`src/rtl/demux1to2_w4_reg_if.sv`:
```
// Handshake bundle for the registered 1-to-2 demultiplexer: one input stream, two output channels.
// Per-channel counters are present only when DEMUX_CNT_EN is defined.
interface demux1to2_w4_reg_if #(
  parameter int W = 4
`ifdef DEMUX_CNT_EN
  , parameter int CW = 8
`endif
);
  logic         in_valid;
  logic         in_ready;
  logic [W-1:0] in_data;
  logic         in_sel;
  logic         y0_valid;
  logic         y0_ready;
  logic [W-1:0] y0_data;
  logic         y1_valid;
  logic         y1_ready;
  logic [W-1:0] y1_data;
`ifdef DEMUX_CNT_EN
  logic [CW-1:0] y0_count;
  logic [CW-1:0] y1_count;
`endif

  modport slave (
    input  in_valid, in_data, in_sel, y0_ready, y1_ready,
    output in_ready, y0_valid, y0_data, y1_valid, y1_data
`ifdef DEMUX_CNT_EN
    , output y0_count, y1_count
`endif
  );

  modport master (
    output in_valid, in_data, in_sel, y0_ready, y1_ready,
    input  in_ready, y0_valid, y0_data, y1_valid, y1_data
`ifdef DEMUX_CNT_EN
    , input y0_count, y1_count
`endif
  );
endinterface

```
`src/rtl/demux1to2_w4_reg.sv`:
```
// Registered 1-to-2 demultiplexer with a one-entry holding slot per output channel.
// Optional per-channel accepted-word counters are enabled by defining DEMUX_CNT_EN.
module demux1to2_w4_reg #(
  parameter int W = 4
`ifdef DEMUX_CNT_EN
  , parameter int CW = 8
`endif
) (
  input  logic              clk,
  input  logic              rst,
  demux1to2_w4_reg_if.slave bus
);

  logic [1:0]   vld_q, vld_d;
  logic [W-1:0] dat_q [2];
  logic [W-1:0] dat_d [2];
  logic [1:0]   y_ready;
  logic [1:0]   load;
  logic [1:0]   drain;
  logic         in_ready;

  // Only the addressed slot gates acceptance, so a stalled channel never blocks the other.
  always_comb begin
    y_ready  = {bus.y1_ready, bus.y0_ready};
    in_ready = !rst && (!vld_q[bus.in_sel] || y_ready[bus.in_sel]);
    load     = 2'b00;
    if (bus.in_valid && in_ready) load[bus.in_sel] = 1'b1;
    drain    = vld_q & y_ready;
    for (int k = 0; k < 2; k++) begin
      vld_d[k] = load[k] | (vld_q[k] & ~drain[k]);
      dat_d[k] = load[k] ? bus.in_data : dat_q[k];
    end
  end

  always_ff @(posedge clk) begin
    if (rst) begin
      vld_q    <= 2'b00;
      dat_q[0] <= '0;
      dat_q[1] <= '0;
    end else begin
      vld_q    <= vld_d;
      dat_q[0] <= dat_d[0];
      dat_q[1] <= dat_d[1];
    end
  end

  assign bus.in_ready = in_ready;
  assign bus.y0_valid = vld_q[0];
  assign bus.y0_data  = dat_q[0];
  assign bus.y1_valid = vld_q[1];
  assign bus.y1_data  = dat_q[1];

`ifdef DEMUX_CNT_EN
  logic [CW-1:0] cnt_q [2];

  // Counters track input-side transfers and wrap naturally at 2^CW.
  always_ff @(posedge clk) begin
    if (rst) begin
      cnt_q[0] <= '0;
      cnt_q[1] <= '0;
    end else begin
      if (load[0]) cnt_q[0] <= cnt_q[0] + CW'(1);
      if (load[1]) cnt_q[1] <= cnt_q[1] + CW'(1);
    end
  end

  assign bus.y0_count = cnt_q[0];
  assign bus.y1_count = cnt_q[1];
`endif

endmodule

```
`src/flat_wrapper.sv`:
```
// flat-port wrapper written by rule: the top's interface ports become plain ports
module demux1to2_w4_reg_flat 
#(
  parameter int W = 4

)
  (clk, rst, bus_in_valid, bus_in_data, bus_in_sel, bus_y0_ready, bus_y1_ready, bus_in_ready, bus_y0_valid, bus_y0_data, bus_y1_valid, bus_y1_data);
  demux1to2_w4_reg_if #(.W(W)) bus_i ();
  input  logic clk;
  input  logic rst;
  input wire logic [$bits(bus_i.in_valid)-1:0] bus_in_valid;
  input wire logic [$bits(bus_i.in_data)-1:0] bus_in_data;
  input wire logic [$bits(bus_i.in_sel)-1:0] bus_in_sel;
  input wire logic [$bits(bus_i.y0_ready)-1:0] bus_y0_ready;
  input wire logic [$bits(bus_i.y1_ready)-1:0] bus_y1_ready;
  output wire logic [$bits(bus_i.in_ready)-1:0] bus_in_ready;
  output wire logic [$bits(bus_i.y0_valid)-1:0] bus_y0_valid;
  output wire logic [$bits(bus_i.y0_data)-1:0] bus_y0_data;
  output wire logic [$bits(bus_i.y1_valid)-1:0] bus_y1_valid;
  output wire logic [$bits(bus_i.y1_data)-1:0] bus_y1_data;
  assign bus_i.in_valid = bus_in_valid;
  assign bus_i.in_data = bus_in_data;
  assign bus_i.in_sel = bus_in_sel;
  assign bus_i.y0_ready = bus_y0_ready;
  assign bus_i.y1_ready = bus_y1_ready;
  assign bus_in_ready = bus_i.in_ready;
  assign bus_y0_valid = bus_i.y0_valid;
  assign bus_y0_data = bus_i.y0_data;
  assign bus_y1_valid = bus_i.y1_valid;
  assign bus_y1_data = bus_i.y1_data;
  demux1to2_w4_reg #(.W(W)) u_core (.clk(clk), .rst(rst), .bus(bus_i));
endmodule
```
`config.mk`:
```
export PLATFORM = ihp-sg13g2
export DESIGN_NAME = demux1to2_w4_reg_flat
export DESIGN_NICKNAME = d
export VERILOG_FILES = /design/src/rtl/demux1to2_w4_reg_if.sv /design/src/rtl/demux1to2_w4_reg.sv /design/src/flat_wrapper.sv
export SDC_FILE = /design/constraint.sdc
export NUM_CORES = 1
export LEC_CHECK = 0
export BUFFER_PORTS_ARGS = -buffer_cell sg13g2_buf_2
export CAP_MARGIN = 5
export CORE_AREA = 24 24 87 90
export CTS_BUF_LIST = sg13g2_buf_4
export DETAILED_ROUTE_END_ITERATION = 8
export DIE_AREA = 0 0 111 114
export GPL_TIMING_DRIVEN = 0
export SYNTH_ARGS = -nofsm -noshare
export SYNTH_HDL_FRONTEND = slang
export SYNTH_SLANG_ARGS = --single-unit
```
`constraint.sdc`:
```
create_clock -name clk -period 1.79 [get_ports clk]
set_clock_uncertainty 0.2 [all_clocks]
set_input_delay 0.2685 -clock clk [delete_from_list [all_inputs] [get_ports clk]]
set_output_delay 0.2685 -clock clk [all_outputs]
set_load 0.03 [all_outputs]
```
# After elaboration in Yosys (flattened, before gate mapping)
# Memory sizes are Yosys's and may differ from the RTL's.
# Index checks and enable logic that the tools add are counted.
[totals]
ff_bits = 2
latch_bits = 0
mem_bits_rw = 8
romBits = 0
inputBits = 10
out_inout_bits = 11
mem_count = 1
[op_classes]
n_addsub = 0
multipliers = 0
n_div = 0
n_lt_le_gt_ge = 2
eq_ne = 0
shift = 0
n_mux = 14
bitwise_logic = 9
n_reduce_logical = 6
[memory_table]
columns = ["name", "depth", "width", "read_ports", "rd_clocked_by_memory_dff", "write_ports", "line_no", "rtl"]
rows = [
  ["u_core.dat_q", 2, 4, 2, 0, 2, "demux1to2_w4_reg.sv:15", "logic [W-1:0] dat_q [2];"],
]
[op_table]
columns = ["cell", "count"]
rows = [
  ["two-way mux 4 bit", 4],
  ["two-way mux 1 bit", 8],
  ["OR 1 bit", 4],
  ["logical AND 1 bit", 3],
  ["AND 1 bit", 2],
  ["AND 2 bit", 1],
  ["logical NOT 1 bit", 2],
  ["< comparator 1 x 2 -> 1 bit, second input constant", 1],
  ["two-way mux 2 bit", 1],
  ["inverter 1 bit", 2],
  ["demux 1 bit (select 1 bit)", 1],
  ["greater-or-equal comparator 1 bit, second input constant", 1],
  ["logical OR 1 bit", 1],
]

# Depth between registers and ports, before layout
# Gate-level depths: netlist (run 1).
[logic_depth]
word_depth = 9
ltp_mapped = 4
mapped_depth_nobuf = 3

# Least setup slack after synthesis (run 1)
# OpenSTA, ideal clock, no wires.
[synth_path]
path_type = "input port to output port"
start = "input port rst"
end = "output port bus_in_ready"
arrival_time_ps = 622
slack_ps = 700
path_stages = 2
path_cell_list = "buf_1 > nor2_1"
[synth_via]
elab_chain_cells = 2
[synth_rtl]
columns = ["item", "line_no", "rtl"]
rows = [
  ["start: declaration", "flat_wrapper.sv:10", "input logic rst;"],
  ["logical NOT 1 bit", "demux1to2_w4_reg.sv:25", "in_ready = !rst && (!vld_q[bus.in_sel] || y_ready[bus.in_sel]);"],
  ["logical AND 1 bit", "demux1to2_w4_reg.sv:25", ""],
  ["end: declaration", "flat_wrapper.sv:16", "output wire logic [$bits(bus_i.in_ready)-1:0] bus_in_ready;"],
]
# Every way passes these cells.

# Final worst setup path (run 1)
# Ends and elaborated chain as after synthesis.

==> flow_summary.ini, run 1 <==
[status]
status = finished clean

[critical_path]
critPathSlowestCell = buf_1
critPathLaunchType = input pin
crit_path_max_fanout = 8
arrival_ns = 0.81
path_class = input pin to output pin
crit_required_ns = 1.32
cp_cell_sequence = buf_2, buf_1, buf_1, nor2_1, buf_2
slowest_delay_ns = 0.18
rrSetupSlack_ns = 0.86
end_kind = output pin

[finish]
syn2layout_area_growth_pct = 34.9
fillCellCount = 268
antenna_cells = 0
multi_input_area_um2 = 334
drive_gt1_share_pct = 35.6
stdcell_count = 73
nets = 85
seqCellArea_um2 = 490

[drt]
wl_per_cell_um = 24.4
drtIter0Drc = 17
antenna_left = 0
drt_wl_total_um = 1780
drcViolationCount = 0
avgViaCountPerCell = 4.53
vias = 331
drt_pre_antenna_iters = 2

[clock_network]
cts_tree = built
insertion_delay_ns = 0.16
cts_resized = 0
clkTransAtPathRegs_ns = 0.04
clockBufferDepth = 2
cts-hold-fix-buffers = 0
cts_inserted_buffers = 3
cts_root_buffer = buf_4
htreeDepth = 1
clock-sinks = 10
post-cts-setup-buffers = 0

[place]
gp_congestion = 0.512
dp.cells = 70
place.port_buffers = 20
hpwl_um = 1510

[synthesis]
syn_area_per_cell_um2 = 21.3
yosysMostFrequentCell = dfrbpq_1
synth_area_leaders = dfrbpq_1, mux2_1, nor2b_1
synth.area.mux_share_pct = 17.0
synth_cells = 40
yosysTopAreaCellShare_pct = 57.4
seq_area_frac_synth_pct = 57.4
ys_warn_count = 1
netlist_top_cells_count = dfrbpq_1, mux2_1, nor2b_1
synth_comb_area_leader = simple AND/OR/NAND/NOR gates
ys_ff_latch = 10
yosys.area_share.simple_pct = 18.9
synth-xor-area-share_pct = 0
ys.flop_type = dfrbpq_1
netlist_area_um2 = 853
synth_compound_area_share_pct = 3.19
ys_types = 12
synth_top_cell_by_area = dfrbpq_1

[sta]
tightest_slew_ns = 0.167
rsz0062_at_grt = no
drv_slew = 0
slew_headroom_pct = 93.3
setup_violations = 0
period_share_pct = 71.3
finalHoldViolCount = 0
min_period_ns = 1.28
fmax_mhz = 784
tns_ns = 0
hold-worst-slack_ns = 0.0986
drv_fanout = 0

[grt]
grt_pass1_vias = 366
overflow = 0
grt_max_degree = 9
antenna_found_initial = 0
grt_pass1_wl_um = 2530
track_usage_pct = 2.06

[power_and_ir_drop]
fin_total_pwr_uw = 481
leakage_nw = 170
vdd_drop_max_mv = 2.38
power_density_nw_per_um2 = 418

[flow_run]
drv_cap = 0

[die]
pin_count = 21
rows = 16
nWellTaps = 0
coreArea_um2 = 3800
initial_utilization_pct = 22.4
die_y_um = 114
die_area_um2 = 12700
die_w_um = 111

[hold_path]
holdCritPathClass = input pin to register
-- worst max-delay path: cells and delay by family --
family | cells | cell delay (ns)
buffers and inverters | 4 | 0.46
AND/OR/NAND/NOR | 1 | 0.08
-- kinds of logic after synthesis --
logic type	after synthesis
muxes	8
AOI/OAI and AO/OA	3
buffers and inverters	2
and+or+nand+nor	16
other	1
DFF	10
-- cells in the final DEF, fill, tap and decap left out --
master	instances
buf_2	20
dfrbpq_1	10
tiehi	10
nor2b_1	8
mux2_1	8
buf_4	4
nand3b_1	3
buf_1	2
nand2b_1	2
nor2b_2	2
a21oi_1	2
o21ai_1	1
nor2_1	1
-- through the flow --
step           setup WS [ns]  util [%]  area [um2]
3_3_place_gp           0.575      28.9        1100
2_1_floorplan          0.700         -         918
3_5_place_dp           0.490      29.1        1110
5_1_grt                0.440      30.2        1150
4_1_cts                0.489      30.2        1150
6_report               0.515      30.2        1150
-- report_power, final --
part | total [mW] | switching (mW) | internal (mW)
registers | 0.319 | 0.00315 | 0.316
logic | 0.0544 | 0.0279 | 0.0266
clock network | 0.108 | 0.0461 | 0.0614
-- sequential cells by signal, indices dropped and copies added (netlist names) --
| signal | cells |
|---|---|
| u_core.vld_q | 2 |
| u_core.dat_q | 8 |
-- routing by layer --
metal   routed length [um]  track usage [%]
Metal2                 888             4.36
Metal3                 893             3.92
Metal4                   0                0
Metal5                   0                0
-- final timing paths --
kind              startpoint            endpoint  depth (start not counted)
max                      rst        bus_in_ready                          5
min           bus_in_data[2]  u_core.dat_q[0][6]                          2
max reg2reg  u_core.vld_q[0]  u_core.dat_q[0][1]                          4
min reg2reg  u_core.vld_q[1]     u_core.vld_q[1]                          2
-- final cells by class --
cell class,instances,share of cell area [%]
Clock buffer,3,3.79
Multi-Input combinational cell,27,29.0
Timing Repair Buffer,21,16.4
Buffer,2,1.89
Tie cell,10,6.31
Sequential cell,10,42.6
Power figures use the tool's default switching activity.
==> inputs of run 2 (changes only) <==
--- a/config.mk
+++ b/config.mk
@@ -5,6 +5,7 @@
 export SDC_FILE = /design/constraint.sdc
 export NUM_CORES = 1
 export LEC_CHECK = 0
+export ABC_AREA = 1
 export BUFFER_PORTS_ARGS = -buffer_cell sg13g2_buf_2
 export CAP_MARGIN = 5
 export CORE_AREA = 24 24 87 90
==> constraint.sdc (replaced) <==
create_clock -name clk -period 1.2 [get_ports clk]
set_clock_uncertainty 0.2 [all_clocks]
set_input_delay 0.18 -clock clk [delete_from_list [all_inputs] [get_ports clk]]
set_output_delay 0.18 -clock clk [all_outputs]
set_load 0.03 [all_outputs]
==> run 2 against run 1 <==
Power is 50% higher. Sequential share of layout area shrank 3.1 points. Sequential power up 49%. Synthesized cell count increased by 53%. Via count increased by 28%. Wire length rose by 4.4%. Critical path depth is 3 higher. Hold slack lost 0.081 ns. Global-route usage is 0.13 points higher. Synthesized area grew 7.4%. Die area unchanged. Critical path type is now input pin to register. Critical endpoint is now u_core.dat_q[0][0].
==> flow_summary.ini, run 2 <==
[drt]
avgViaCountPerCell = 4.43
drt_wl_total_um = 1860
vias = 425
wl_metal3_um = 732
drcViolationCount = 0
drtIter0Drc = 20
wl_per_cell_um = 19.4
antenna_left = 0
metal2Wirelength_um = 1120
drt_pre_antenna_iters = 2
metal4_length_um = 13

[flow_run]
drv_cap = 0

[synthesis]
seq_area_frac_synth_pct = 53.5
syn_area_per_cell_um2 = 15.0
synth_comb_area_leader = simple AND/OR/NAND/NOR gates
ys_types = 17
netlist_top_cells_count = inv_1, dfrbpq_1, a21oi_1
synth-xor-area-share_pct = 0
yosysMostFrequentCell = inv_1
netlist_area_um2 = 916
synth_area_leaders = dfrbpq_1, inv_1, a21oi_1
ys_ff_latch = 10
synth_top_cell_by_area = dfrbpq_1
yosys.area_share.simple_pct = 24.8
yosysTopAreaCellShare_pct = 53.5
synth_compound_area_share_pct = 9.90
ys_warn_count = 1
synth_cells = 61
synth.area.mux_share_pct = 0
ys.flop_type = dfrbpq_1

[finish]
final_cell_area_um2 = 1240
reg_top3 = u_core.dat_q x8, u_core.vld_q x2
fin_util_pct = 32.6
nets = 108
syn2layout_area_growth_pct = 35.2
final_cell_mix = buf_2, inv_1, dfrbpq_1, tiehi, a21oi_1
fillCellCount = 268
largest_reg_flops = 8
seqCellArea_um2 = 490
multi_input_area_um2 = 318
drive_gt1_share_pct = 30.2
antenna_cells = 0
final_common_cell = buf_2
regMostFlops = u_core.dat_q

[status]
status = finished clean

[grt]
grt_pass1_vias = 440
grt_max_degree = 9
antenna_found_initial = 0
grt_pass1_wl_um = 2850
overflow = 0
track_usage_pct = 2.19

[sta]
fmax_mhz = 902
rsz0062_at_grt = no
setup_violations = 0
fin_ws_ns = 0.0914
tightest_slew_ns = 0.178
min_period_ns = 1.11
period_share_pct = 92.4
finalHoldViolCount = 0
drv_slew = 0
drv_fanout = 0
slew_headroom_pct = 92.9

[die]
pin_count = 21
die_y_um = 114
die_w_um = 111
coreArea_um2 = 3800
initial_utilization_pct = 24.1
nWellTaps = 0
rows = 16
die_area_um2 = 12700

[critical_path]
crit_required_ns = 1.04
path_class = input pin to register
critPathLaunchType = input pin
arrival_ns = 0.95
end_kind = register
crit_path_max_fanout = 8

[hold_path]
holdCritPathClass = input pin to register

[clock_network]
htreeDepth = 1
cts_tree = built
cts_root_buffer = buf_4
clock-sinks = 10
cts_inserted_buffers = 3
post-cts-setup-buffers = 0
insertion_delay_ns = 0.16
clkTransAtPathRegs_ns = 0.04
clockBufferDepth = 2

[place]
gp_congestion = 0.471
hpwl_um = 1640
dpl_cell_area_um2 = 1180
place.port_buffers = 20
place_worst_setup_slack_ns = -0.130

[power_and_ir_drop]
fin_total_pwr_uw = 719
vdd_drop_max_mv = 2.09
power_density_nw_per_um2 = 581
leakage_nw = 164
==> run 2: changes by cell type after synthesis, moves of 2 or more <==
cell      delta
nor2b_2      -2
o21ai_1      +3
nand2_2      +2
inv_1       +12
nand3_1      +5
nand3b_1     -3
nand2b_1     +2
nor2b_1      -4
nand2_1      +5
a21oi_1      +4
mux2_1       -8
==> run 2: critical path, stage by stage <==
cell      delay, ns
buf_2          0.09
inv_8          0.03
buf_2          0.11
nand2_2        0.08
nor3_2         0.18
nand2_2        0.12
nand2b_1       0.06
nor2b_1        0.11
==> run 2: per-layer routing <==
layer / vias up / GRT usage (%) / share of wire [%]
Metal3: 4 / 3.35 / 39
Metal5: - / 0 / 0
Metal4: 0 / 0 / 0.70
Metal1: 257 / - / -
Metal2: 164 / 5.75 / 60
==> run 2: area by class of cell <==
class / count / area share (%)
flip-flops and latches: 10 / 39.5
multi-input cells: 35 / 25.6
repair buffers: 23 / 17.3
inverters: 14 / 7.61
tie cells: 10 / 5.86
clock buffers: 3 / 3.51
plain buffers: 1 / 0.586
==> run 2: per-stage QoR <==
stage | setup TNS [ns] | hold WS (ns) | instances
after global placement | 0 | 0.0757 | 90
after floorplan | 0 | 0.0327 | 70
after CTS | 0 | 0.0163 | 96
after global routing | 0 | 0.0256 | 96
after detailed placement | -1.08 | 0.0799 | 92
final | 0 | 0.0173 | 96
==> run 2: path summary, 6_finish.rpt <==
check | start | to | slack [ns] | cells past startpoint
worst min register to register | u_core.dat_q[0][7] | u_core.dat_q[0][7] | 0.09 | 2
worst max register to register | u_core.vld_q[1] | u_core.dat_q[0][0] | 0.10 | 6
worst min-delay path | bus_y0_ready | u_core.vld_q[0] | 0.02 | 4
worst max-delay path | rst | u_core.dat_q[0][0] | 0.09 | 8
==> run 2: kinds of logic after synthesis <==
logic type             after synthesis
other                                1
AO/OA/AOI/OAI                       10
AND/OR/NAND/NOR                     25
flip-flops                          10
buffers and inverters               15
==> run 2: where the power goes <==
group	internal [mW]	switching (mW)	total (mW)
Combinational	0.0352	0.0505	0.0857
Sequential	0.470	0.00429	0.474
Clock	0.0916	0.0680	0.160
Total	0.597	0.123	0.719
==> run 2: timing repair <==
item / CTS / global route
hold buffers: 1 / 0
hold endpoints to repair: 2 / 0
setup endpoints to repair: 0 / 5
gates resized for setup: 0 / 1
==> inputs of run 3 (changes only) <==
--- a/config.mk
+++ b/config.mk
@@ -8,11 +8,13 @@
 export ABC_AREA = 1
 export BUFFER_PORTS_ARGS = -buffer_cell sg13g2_buf_2
 export CAP_MARGIN = 5
-export CORE_AREA = 24 24 87 90
+export CORE_AREA = 18 18 81 84
 export CTS_BUF_LIST = sg13g2_buf_4
 export DETAILED_ROUTE_END_ITERATION = 8
-export DIE_AREA = 0 0 111 114
+export DIE_AREA = 0 0 99 102
 export GPL_TIMING_DRIVEN = 0
+export PLACE_DENSITY = 0.49
+export SETUP_SLACK_MARGIN = 0.5
 export SYNTH_ARGS = -nofsm -noshare
 export SYNTH_HDL_FRONTEND = slang
 export SYNTH_SLANG_ARGS = --single-unit
==> run 3 against run 2 <==
Wire length is 0.16% higher. Hold slack lost 0.050 ns. The run now ends with hold timing unresolved. First-iteration DRC count is 75% higher. Highest routed layer unchanged. Combinational power increased by 37%. Critical endpoint is now bus_in_ready.
==> flow_summary.ini, run 3 (synthesis results as in run 2) <==
[clock_network]
htreeDepth = 1
clkTransAtPathRegs_ns = 0.04
insertion_delay_ns = 0.17
clock-sinks = 10
cts_root_buffer = buf_4
cts_tree = built
cts_inserted_buffers = 3
clockBufferDepth = 2

[critical_path]
path_class = register to output pin
slowest_delay_ns = 0.20
worst_r2r_path_depth = 6
cp_cell_sequence = inv_2, nor3_2, nor2_1, buf_2
worst-path-stages = 4
crit_end = bus_in_ready
rrSetupSlack_ns = 0.20
crit_path_max_fanout = 2
startpoint = u_core.vld_q[0]
critPathSlowestCell = dfrbpq_2
end_kind = output pin
cp_num_buf_inv = 2
arrival_ns = 0.68
critPathLaunchType = register
cp_top_family = flip-flops
r2r_end = u_core.vld_q[0]
crit_required_ns = 0.82
r2r_start = u_core.vld_q[1]

[die]
pin_count = 21
coreArea_um2 = 4010
die_y_um = 102
rows = 17
initial_utilization_pct = 22.9
die_area_um2 = 10100
die_w_um = 99
nWellTaps = 0

[drt]
wl_metal3_um = 693
metal2Wirelength_um = 1150
metal4_length_um = 19
vias = 443
wl_per_cell_um = 18.1
drtIter0Drc = 35
drcViolationCount = 0
drt_wl_total_um = 1860
avgViaCountPerCell = 4.30
antenna_left = 0
drt_pre_antenna_iters = 2

[place]
place.port_buffers = 20
gp_congestion = 0.454
dp.cells = 92
dpl_cell_area_um2 = 1180
hpwl_um = 1450

[finish]
syn2layout_area_growth_pct = 63.8
reg_top3 = u_core.dat_q x8, u_core.vld_q x2
final_common_cell = inv_1
final_cell_mix = inv_1, buf_2, buf_8
largest_reg_flops = 8
nets = 114
antenna_cells = 0
regMostFlops = u_core.dat_q
stdcell_count = 103
final_cell_area_um2 = 1500
drive_gt1_share_pct = 45.6
fin_util_pct = 37.4

[grt]
grt_pass1_wl_um = 3110
track_usage_pct = 2.95
grt_max_degree = 9
grt_pass1_vias = 503
overflow = 0
antenna_found_initial = 0

[sta]
period_share_pct = 88.0
drv_slew = 0
tns_ns = 0
fmax_mhz = 947
hold-worst-slack_ns = -0.0328
tightest_slew_ns = 0.118
min_period_ns = 1.06
rsz0062_at_grt = yes
slew_headroom_pct = 95.3
drv_fanout = 0
finalHoldViolCount = 2
setup_violations = 0

[power_and_ir_drop]
swShare_pct = 17.5
leakage_nw = 167
power_density_nw_per_um2 = 510
vdd_drop_max_mv = 3.69
power_switching_uw = 134
p_clk_share_pct = 21.8
comb_power_share_pct = 15.3
intPower_uw = 632
p_seq_share_pct = 62.9

[status]
violations = hold timing
status = finished with violations

[flow_run]
drv_cap = 0

[hold_path]
holdCritPathClass = input pin to register
-- run 3: stage by stage --
| stage | total power [mW] | hold WS [ns] | setup WS [ns] |
|---|---|---|---|
| after floorplan | 0.529 | 0.0327 | 0.183 |
| after detailed placement | 0.564 | 0.0777 | -0.154 |
| final | 0.766 | -0.0328 | 0.144 |
| after global routing | 0.799 | -0.0367 | 0.104 |
| after CTS | 0.772 | -0.0403 | 0.151 |
| after global placement | 0.562 | 0.0761 | 0.0208 |
-- run 3: power by group through the flow --
stage | Combinational, mW | Sequential (mW) | Clock, mW
after floorplan | 0.0354 | 0.494 | 0
after global placement | 0.0824 | 0.480 | 0
after detailed placement | 0.0837 | 0.480 | 0
after CTS | 0.112 | 0.480 | 0.180
after global routing | 0.129 | 0.482 | 0.188
final | 0.117 | 0.482 | 0.167
-- run 3: final cells by class --
cell class	instances	area [um2]
multi-input combinational	35	337
timing repair buffer	29	430
tie	10	72.6
clock buffer	3	43.5
fill	272	2510
clock inverter	1	5.44
sequential	10	506
inverter	14	96.2
buffer	1	9.07
-- run 3: worst min-delay path by stage --
| stage | end | slack, ns | cells after the start | startpoint |
|---|---|---|---|---|
| 4_1_cts | u_core.vld_q[0] | -0.04 | 2 | rst |
| 6_report | u_core.vld_q[0] | -0.03 | 2 | rst |
| 3_3_place_gp | u_core.dat_q[0][6] | 0.08 | 2 | u_core.dat_q[0][6] |
| 5_1_grt | u_core.vld_q[0] | -0.04 | 2 | rst |
| 3_5_place_dp | u_core.dat_q[0][5] | 0.08 | 2 | u_core.dat_q[0][5] |
| 2_1_floorplan | u_core.vld_q[0] | 0.03 | 1 | rst |
-- run 3: layer usage --
metal / track usage [%] / vias to the layer above / share of wire [%]
Metal1: - / 271 / -
Metal2: 8.23 / 168 / 62
Metal3: 4.01 / 4 / 37
Metal4: 0 / 0 / 1.0
Metal5: 0 / - / 0
-- run 3: repair_timing --
action | in CTS | in global routing
cloned | 0 | 0
pin swaps | 4 | 2
gates resized for setup | 32 | 7
endpoints found under the setup margin | 21 | 21
setup buffers | 6 | 1
hold endpoints to repair | 2 | 2
